[src/rtl/cep_define.sv]
// Shared PMP definitions: cfg byte layout, CSR numbers and the CSR loader FSM states.
package cep_define;

    typedef enum logic [1:0] {
        PmpOff   = 2'd0,
        PmpTor   = 2'd1,
        PmpNa4   = 2'd2,
        PmpNapot = 2'd3
    } pmp_a_e;

    typedef struct packed {
        logic       l;
        logic [1:0] rsvd;
        pmp_a_e     a;
        logic       x;
        logic       w;
        logic       r;
    } pmpcfg_t;

    localparam logic [11:0] CSR_PMPADDR0 = 12'h3B0;
    localparam logic [11:0] CSR_PMPCFG0  = 12'h3A0;

    typedef enum logic [2:0] {
        StIdle,
        StAddrWr,
        StAddrRd,
        StCfgWr,
        StCfgRd,
        StFinish
    } loader_state_e;

    function automatic pmpcfg_t pmpcfg_clean(input pmpcfg_t c);
        pmpcfg_t r;
        r      = c;
        r.rsvd = '0;
        return r;
    endfunction

endpackage

[src/rtl/pmp_cfg_pack.sv]
// Packs four buffered cfg bytes into one pmpcfg word; bytes past the last region read as zero.
module pmp_cfg_pack
    import cep_define::*;
#(
    parameter int unsigned NUM_REGIONS = 4
) (
    input  logic [1:0]  word_idx,
    input  logic [31:0] raw_bytes,
    output logic [31:0] cfg_word
);

    always_comb begin
        cfg_word = '0;
        for (int k = 0; k < 4; k++) begin
            if ({1'b0, word_idx, 2'(k)} < 5'(NUM_REGIONS)) begin
                cfg_word[8*k +: 8] = pmpcfg_clean(raw_bytes[8*k +: 8]);
            end
        end
    end

endmodule

[src/rtl/pmp_cfg_loader.sv]
// Walks the region table and issues pmpaddrN then packed pmpcfgN CSR writes into pmp.
// Read-back verification is built when PMP_LOADER_VERIFY_EN is defined.
module pmp_cfg_loader
    import cep_define::*;
#(
    parameter int unsigned NUM_REGIONS = 4
) (
    input  logic        clock,
    input  logic        reset,
    input  logic        start,
    output logic        busy,
    output logic        done,
    output logic        err,
    output logic [11:0] err_csr,
    output logic [3:0]  tbl_idx,
    input  logic [31:0] tbl_addr,
    input  pmpcfg_t     tbl_cfg,
    output logic        wr_en,
    output logic [31:0] rw_addr,
    output logic [31:0] wdata,
    input  logic [31:0] rdata
);

    localparam int unsigned NUM_WORDS = (NUM_REGIONS + 3) / 4;
    localparam logic [4:0]  LAST_IDX  = 5'(NUM_REGIONS);
    localparam logic [2:0]  LAST_WORD = 3'(NUM_WORDS);

    loader_state_e state_q, state_d;
    logic [4:0]    idx_q, idx_d;
    logic [2:0]    word_q, word_d;
    logic          busy_q, busy_d;
    logic          done_q, done_d;
    logic          wr_en_q, wr_en_d;
    logic [31:0]   rw_addr_q, rw_addr_d;
    logic [31:0]   wdata_q, wdata_d;
    logic          cfg_we;
    logic          issue_addr, issue_cfg, adv_entry, adv_word, finish;
    logic [31:0]   cfg_word;
    pmpcfg_t       cfg_buf [16];

    // idx_q always points at the entry whose table data is fetched for the next write,
    // so the registered write outputs can be loaded straight from tbl_addr/tbl_cfg.
    assign tbl_idx = idx_q[3:0];

    always_ff @(posedge clock) begin
        if (cfg_we) begin
            cfg_buf[idx_q[3:0]] <= pmpcfg_clean(tbl_cfg);
        end
    end

    pmp_cfg_pack #(
        .NUM_REGIONS(NUM_REGIONS)
    ) u_pack (
        .word_idx (word_q[1:0]),
        .raw_bytes({cfg_buf[{word_q[1:0], 2'd3}], cfg_buf[{word_q[1:0], 2'd2}],
                    cfg_buf[{word_q[1:0], 2'd1}], cfg_buf[{word_q[1:0], 2'd0}]}),
        .cfg_word (cfg_word)
    );

`ifdef PMP_LOADER_VERIFY_EN
    logic        err_q, err_d;
    logic [11:0] err_csr_q, err_csr_d;
    logic        mismatch;
`else
    logic unused_rdata;
    assign unused_rdata = ^rdata;
`endif

    always_comb begin
        state_d    = state_q;
        idx_d      = idx_q;
        word_d     = word_q;
        busy_d     = busy_q;
        done_d     = 1'b0;
        wr_en_d    = 1'b0;
        rw_addr_d  = rw_addr_q;
        wdata_d    = wdata_q;
        cfg_we     = 1'b0;
        issue_addr = 1'b0;
        issue_cfg  = 1'b0;
        adv_entry  = 1'b0;
        adv_word   = 1'b0;
        finish     = 1'b0;
`ifdef PMP_LOADER_VERIFY_EN
        err_d      = err_q;
        err_csr_d  = err_csr_q;
        mismatch   = 1'b0;
`endif
        unique case (state_q)
            StIdle: begin
                if (start) begin
                    busy_d     = 1'b1;
                    word_d     = '0;
                    issue_addr = 1'b1;
`ifdef PMP_LOADER_VERIFY_EN
                    err_d      = 1'b0;
                    err_csr_d  = '0;
`endif
                end
            end
`ifdef PMP_LOADER_VERIFY_EN
            StAddrWr: state_d = StAddrRd;
            StCfgWr:  state_d = StCfgRd;
            StAddrRd: begin
                if (rdata != wdata_q) mismatch = 1'b1;
                else                  adv_entry = 1'b1;
            end
            StCfgRd: begin
                if (rdata != wdata_q) mismatch = 1'b1;
                else                  adv_word = 1'b1;
            end
`else
            StAddrWr: adv_entry = 1'b1;
            StCfgWr:  adv_word  = 1'b1;
`endif
            StFinish: begin
                state_d = StIdle;
                idx_d   = '0;
            end
            default: state_d = StIdle;
        endcase

        if (adv_entry) begin
            if (idx_q == LAST_IDX) issue_cfg  = 1'b1;
            else                   issue_addr = 1'b1;
        end
        if (adv_word) begin
            if (word_q == LAST_WORD) finish    = 1'b1;
            else                     issue_cfg = 1'b1;
        end

        if (issue_addr) begin
            state_d   = StAddrWr;
            wr_en_d   = 1'b1;
            rw_addr_d = {20'd0, CSR_PMPADDR0 + {8'd0, idx_q[3:0]}};
            wdata_d   = tbl_addr;
            cfg_we    = 1'b1;
            idx_d     = idx_q + 5'd1;
        end
        if (issue_cfg) begin
            state_d   = StCfgWr;
            wr_en_d   = 1'b1;
            rw_addr_d = {20'd0, CSR_PMPCFG0 + {10'd0, word_q[1:0]}};
            wdata_d   = cfg_word;
            word_d    = word_q + 3'd1;
        end

`ifdef PMP_LOADER_VERIFY_EN
        if (mismatch) begin
            err_d     = 1'b1;
            err_csr_d = rw_addr_q[11:0];
            finish    = 1'b1;
        end
`endif
        if (finish) begin
            state_d = StFinish;
            busy_d  = 1'b0;
`ifdef PMP_LOADER_VERIFY_EN
            done_d  = !err_d;
`else
            done_d  = 1'b1;
`endif
        end
    end

    always_ff @(posedge clock) begin
        if (reset) begin
            state_q   <= StIdle;
            idx_q     <= '0;
            word_q    <= '0;
            busy_q    <= 1'b0;
            done_q    <= 1'b0;
            wr_en_q   <= 1'b0;
            rw_addr_q <= '0;
            wdata_q   <= '0;
        end else begin
            state_q   <= state_d;
            idx_q     <= idx_d;
            word_q    <= word_d;
            busy_q    <= busy_d;
            done_q    <= done_d;
            wr_en_q   <= wr_en_d;
            rw_addr_q <= rw_addr_d;
            wdata_q   <= wdata_d;
        end
    end

`ifdef PMP_LOADER_VERIFY_EN
    always_ff @(posedge clock) begin
        if (reset) begin
            err_q     <= 1'b0;
            err_csr_q <= '0;
        end else begin
            err_q     <= err_d;
            err_csr_q <= err_csr_d;
        end
    end
    assign err     = err_q;
    assign err_csr = err_csr_q;
`else
    assign err     = 1'b0;
    assign err_csr = '0;
`endif

    assign busy    = busy_q;
    assign done    = done_q;
    assign wr_en   = wr_en_q;
    assign rw_addr = rw_addr_q;
    assign wdata   = wdata_q;

endmodule

[config.mk]
export PLATFORM = ihp-sg13g2
export DESIGN_NAME = pmp_cfg_loader
export DESIGN_NICKNAME = d
export VERILOG_FILES = /design/src/rtl/cep_define.sv /design/src/rtl/pmp_cfg_pack.sv /design/src/rtl/pmp_cfg_loader.sv
export SDC_FILE = /design/constraint.sdc
export NUM_CORES = 1
export LEC_CHECK = 0
export BUFFER_PORTS_ARGS = -buffer_cell sg13g2_buf_2
export CORE_UTILIZATION = 45
export DETAILED_ROUTE_END_ITERATION = 12
export GPL_ROUTABILITY_DRIVEN = 0
export PLACE_DENSITY = 0.74
export SYNTH_ARGS = -nofsm -noshare
export SYNTH_HDL_FRONTEND = slang
export SYNTH_HIERARCHICAL = 1
export SYNTH_SLANG_ARGS = --single-unit
[constraint.sdc]
create_clock -name clock -period 3 [get_ports clock]
set_input_delay 0.15 -clock clock [delete_from_list [all_inputs] [get_ports clock]]
set_output_delay 0.15 -clock clock [all_outputs]
set_load 0.05 [all_outputs]
==> results.cfg, run 1 <==
[run_status]
status = finished, violations left
violations = fanout limit

[worst_setup_path]
cp_common_cell = buf_1
cp_slowest_cell = dfrbpq_1
crit_path_end_kind = flip-flop
crit_chain = buf_1 -> nand3b_1 -> a21o_1 -> buf_2 -> buf_1 -> buf_1 -> buf_1 -> a21oi_1 -> nor4_2
crit_fanout = 8
required_ns = 3.25
cp-start-kind = flip-flop
r2r_cells = 9
cpPeakStageDelay_ns = 0.21
critPathKind = flip-flop to flip-flop
critPathArrivalTime_ns = 2.02

[drt]
wl_per_cell_um = 25.9
wl_metal3_mm = 11.9
vias_per_cell = 5.60
vias = 5554
wl_metal4_um = 596
ant_nets = 0
drc = 0
drt_iter0_markers = 250
firstDrtPassIters = 4
wl_metal2_mm = 13.2
routed_wl_mm = 25.7
top_layer = Metal4

[synthesis]
yosysWarningCount = 4
muxShareOfSynthArea = 0.188
synth_seq_area_share = 0.517
synth_cell_type_count = 34
synth_comb_area_leader = multiplexers
yosysTopAreaCellShare = 0.517
yosys.cell_count.top_type = dfrbpq_1
synth.top_cells.by_count = dfrbpq_1, mux2_1, buf_1
synth_area_mm2 = 0.0142
dominantRegCellSynth = dfrbpq_1
syn_inst = 701
yosys.area.top_type = dfrbpq_1
synth_xor_area_frac = 0.00102
synth.area.top_cells = dfrbpq_1, mux2_1, mux4_1, buf_1, nor2_1
yosys.area_share.simple = 0.171
avgSynthCellArea_um2 = 20.3
synth_compound_area_frac = 0.0374
ys_ff_latch = 150

[clocking]
clock_sinks = 150
cts_tree = done
clock_latency_ns = 0.38
cts_root_buf = buf_8
cts_setup_buffers = 0
cts_resized = 0
cts_buffer_depth = 3
clk_pin_slew_worst_paths_ns = 0.03
hold_buffers = 4
htreeDepth = 5
numCtsBuffers = 49

[cells_and_area]
syn_to_final_growth_pct = 22.5
num-nets-final = 1059
n_antenna_cell = 0
final_util = 0.565
fill_cells = 1587
drive_above_1_share = 0.161
instances_no_fill = 992
fin_area_mm2 = 0.0174

[sta]
tns_ns = 0
fmax_ghz = 0.563
drv_fanout = 1
worst_slack_ns = 1.22
post-route-period-util = 0.592
rsz0062_at_grt = false
hold_viol_final = 0
slew_headroom = 0.803
fin_crit_ns = 1.78
tightestPinTransition_ns = 0.494
drv_slew = 0
setup_viol = 0
skew_ns = 0.0238

[global_route]
grt_pass1_wl_mm = 40.7
grt_max_degree = 17
grt_pass1_vias = 6087
grt_overflow = 0
grt_usage = 0.0775
antenna_found_initial = 0

[power_and_ir_drop]
power.density_mw_per_mm2 = 346
power.leakage_nw = 955
max-vdd-ir-drop_mv = 8.07

[die]
die_w_um = 213
taps = 0
row_count = 46
ios = 159
die_area_mm2 = 0.0452
design.core.area_mm2 = 0.0308
die_h_um = 213
initial_core_util = 0.461

[place]
placed_area_mm2 = 0.0158
io_buffers = 88
dp_hpwl_mm = 19.6
place_ws_ns = 1.26
dp_cells = 929

[job]
drv_cap = 0

[worst_hold_path]
hp-class = input pin to flip-flop
holdPathStages = 2
critical path: cells and delay by family, from the launching register on:
kind	cells	cell delay (ns)
buffers and inverters	5	0.86
and+or+nand+nor	2	0.26
AOI/OAI and AO/OA	2	0.29
DFF	1	0.21
sequential cells by signal, summed over array words and instances (netlist names), named ones only:
| register | flops |
|---|---|
| wdata | 32 |
| rw_addr | 6 |
| wr_en | 1 |
| word_q | 3 |
| idx_q | 5 |
| cfg_buf | 96 |
| done | 1 |
| state_q | 3 |
| busy | 1 |
area by class of cell:
cell class | count | area, µm² | area share
clock buffers | 49 | 1500 | 0.0865
clock inverters | 10 | 54.4 | 0.00313
inverters | 8 | 43.5 | 0.00250
multi-input cells | 418 | 5660 | 0.325
flip-flops and latches | 150 | 7350 | 0.422
tie cells | 194 | 1410 | 0.0809
repair buffers | 163 | 1380 | 0.0794
power by group:
group	switching, mW	total (mW)	internal (mW)
sequential	0.0810	3.09	3.01
combinational	0.327	0.633	0.306
clock	0.705	2.30	1.59
stage by stage:
step | hold WS [ns] | total power [mW]
floorplan | 0.285 | 3.59
CTS | 0.00186 | 6.04
global placement | 0.275 | 3.72
global route | 0.0302 | 6.22
finish | 0.0181 | 6.02
detailed placement | 0.288 | 3.73
routing by layer:
layer | track usage | vias to the layer above
Metal1 | - | 2962
Metal2 | 0.186 | 2498
Metal3 | 0.127 | 94
Metal4 | 0.00352 | 0
Metal5 | 0 | -
cells in the final DEF, fill, tap and decap left out, drive strengths merged:
cell type | Yosys | final
and2 | 27 | 27
nor2 | 81 | 81
mux4 | 24 | 24
o21ai | 5 | 5
nand3 | 4 | 4
or3 | 1 | 1
nor4 | 35 | 35
dlygate4sd3 | 0 | 4
a22oi | 2 | 2
nor3 | 5 | 5
mux2 | 97 | 97
buf | 122 | 208
nand2 | 16 | 16
inv | 8 | 18
a21oi | 42 | 42
a21o | 2 | 2
nand4 | 8 | 8
tielo | 2 | 44
and4 | 33 | 33
and3 | 3 | 3
xnor2 | 1 | 1
nor2b | 12 | 12
nand3b | 5 | 5
tiehi | 1 | 150
a221oi | 4 | 4
nand2b | 8 | 8
or2 | 3 | 3
dfrbpq | 150 | 150
cells by family (layout without fill, tap and decap cells):
kind of cell / after synthesis / after routing
compound gates: 55 / 55
xor+xnor: 1 / 1
buf+inv: 130 / 230
flops: 150 / 150
mux: 121 / 121
other cells: 3 / 194
simple gates: 241 / 241
final timing paths:
path / startpoint / endpoint / slack (ns)
worst max-delay path: state_q[2] / wdata[14] / 1.22
worst min-delay path: tbl_cfg[0] / cfg_buf[15][0] / 0.02
worst max register to register: state_q[2] / wdata[14] / 1.22
worst min register to register: rw_addr[4] / rw_addr[4] / 0.29
(Power assumes the default switching activity.)
==> run 2: changes to the inputs <==
Clock period 3 ns to 1.75 ns, I/O delays scaled along.
==> results.cfg, run 2 (synthesis gave the netlist of run 1 again) <==
[job]
drv_cap = 0

[die]
die_h_um = 213
design.core.area_mm2 = 0.0308
taps = 0
die_w_um = 213
initial_core_util = 0.461
die_area_mm2 = 0.0452
row_count = 46
ios = 159

[clocking]
htreeDepth = 5
cts_buffer_depth = 3
cts_tree = done
clock_sinks = 150
clk_pin_slew_worst_paths_ns = 0.03
cts_resized = 0
cts_root_buf = buf_8
clock_latency_ns = 0.37
numCtsBuffers = 49

[worst_hold_path]
min_from = tbl_addr[5]
hp-class = input pin to flip-flop

[power_and_ir_drop]
max-vdd-ir-drop_mv = 5.46
power.leakage_nw = 937
power.density_mw_per_mm2 = 585

[drt]
routed_wl_mm = 25.9
ant_nets = 0
wl_per_cell_um = 25.6
vias = 5568
drt_iter0_markers = 245
drc = 0
vias_per_cell = 5.50
firstDrtPassIters = 4

[worst_setup_path]
required_ns = 2.00
crit_path_end_kind = flip-flop
r2r-start = state_q[0]
crit_fanout = 8
critPathKind = flip-flop to flip-flop
critPathArrivalTime_ns = 1.71
cp-startpoint = state_q[0]
cp-start-kind = flip-flop

[global_route]
grt_overflow = 0
grt_usage = 0.0781
grt_max_degree = 17
grt_pass1_wl_mm = 40.7
grt_pass1_vias = 6166
antenna_found_initial = 0

[cells_and_area]
final_util = 0.573
num-nets-final = 1080
layout_common_cells = dfrbpq_1, tiehi, mux2_1
largest_register_ffs = 96
fin_area_mm2 = 0.0176
syn_to_final_growth_pct = 24.2
n_antenna_cell = 0
instances_no_fill = 1013
drive_above_1_share = 0.169

[sta]
tns_ns = 0
drv_slew = 0
fin_crit_ns = 1.46
skew_ns = 0.00455
setup_viol = 0
slew_headroom = 0.856
fmax_ghz = 0.684
drv_fanout = 1
post-route-period-util = 0.836
hold_viol_final = 0
tightestPinTransition_ns = 0.362
rsz0062_at_grt = false

[place]
dp_cells = 947
io_buffers = 88
placed_area_mm2 = 0.0160
dp_hpwl_mm = 20.1

[run_status]
violations = fanout limit
status = finished, violations left
==> run 2: cell types whose count changed in the layout (fill, tap and decap cells not counted), sizes merged <==
cell,change
buf,+18
dlygate4sd3,+3
==> run 2: timing repair <==
item	CTS	global route
hold buffers	7	0
endpoints found under the hold margin	11	0
setup buffers	0	0
==> run 2: worst paths after layout <==
kind	end	slack [ns]	depth (start not counted)
max reg2reg	cfg_buf[10][3]	0.29	5
min reg2reg	rw_addr[4]	0.28	2
max	cfg_buf[10][3]	0.29	5
min	wdata[5]	0.06	4
==> run 2: layer usage <==
layer | track usage | wire length [µm]
Metal5 | 0 | 0
Metal4 | 0.000294 | 272
Metal2 | 0.188 | 13700
Metal3 | 0.130 | 11900
==> run 2: final cells by class <==
type                            count  area (µm²)
Tie cell                          194        1410
Clock buffer                       49        1500
Clock inverter                     10        54.4
Multi-Input combinational cell    418        5660
Sequential cell                   150        7350
Timing Repair Buffer              184        1630
Fill cell                        1602       13200
Inverter                            8        43.5
==> run 2: critical path, stage by stage (launching register included) <==
cell	delay, ns
dfrbpq_1	0.26
or2_1	0.19
nand4_1	0.30
buf_1	0.17
nor2_2	0.21
mux2_1	0.21
==> run 2: stage by stage <==
stage / total power, mW / setup slack, ns / hold slack [ns]
floorplan: 6.15 / 0.557 / 0.223
global placement: 6.38 / 0.333 / 0.275
detailed placement: 6.40 / 0.300 / 0.285
CTS: 10.3 / 0.277 / 0.0379
global route: 10.6 / 0.112 / 0.0282
finish: 10.3 / 0.288 / 0.0586
==> run 2: power breakdown <==
group | internal (mW) | switching, mW
registers | 5.15 | 0.133
logic | 0.534 | 0.565
clock network | 2.72 | 1.21
total | 8.41 | 1.90
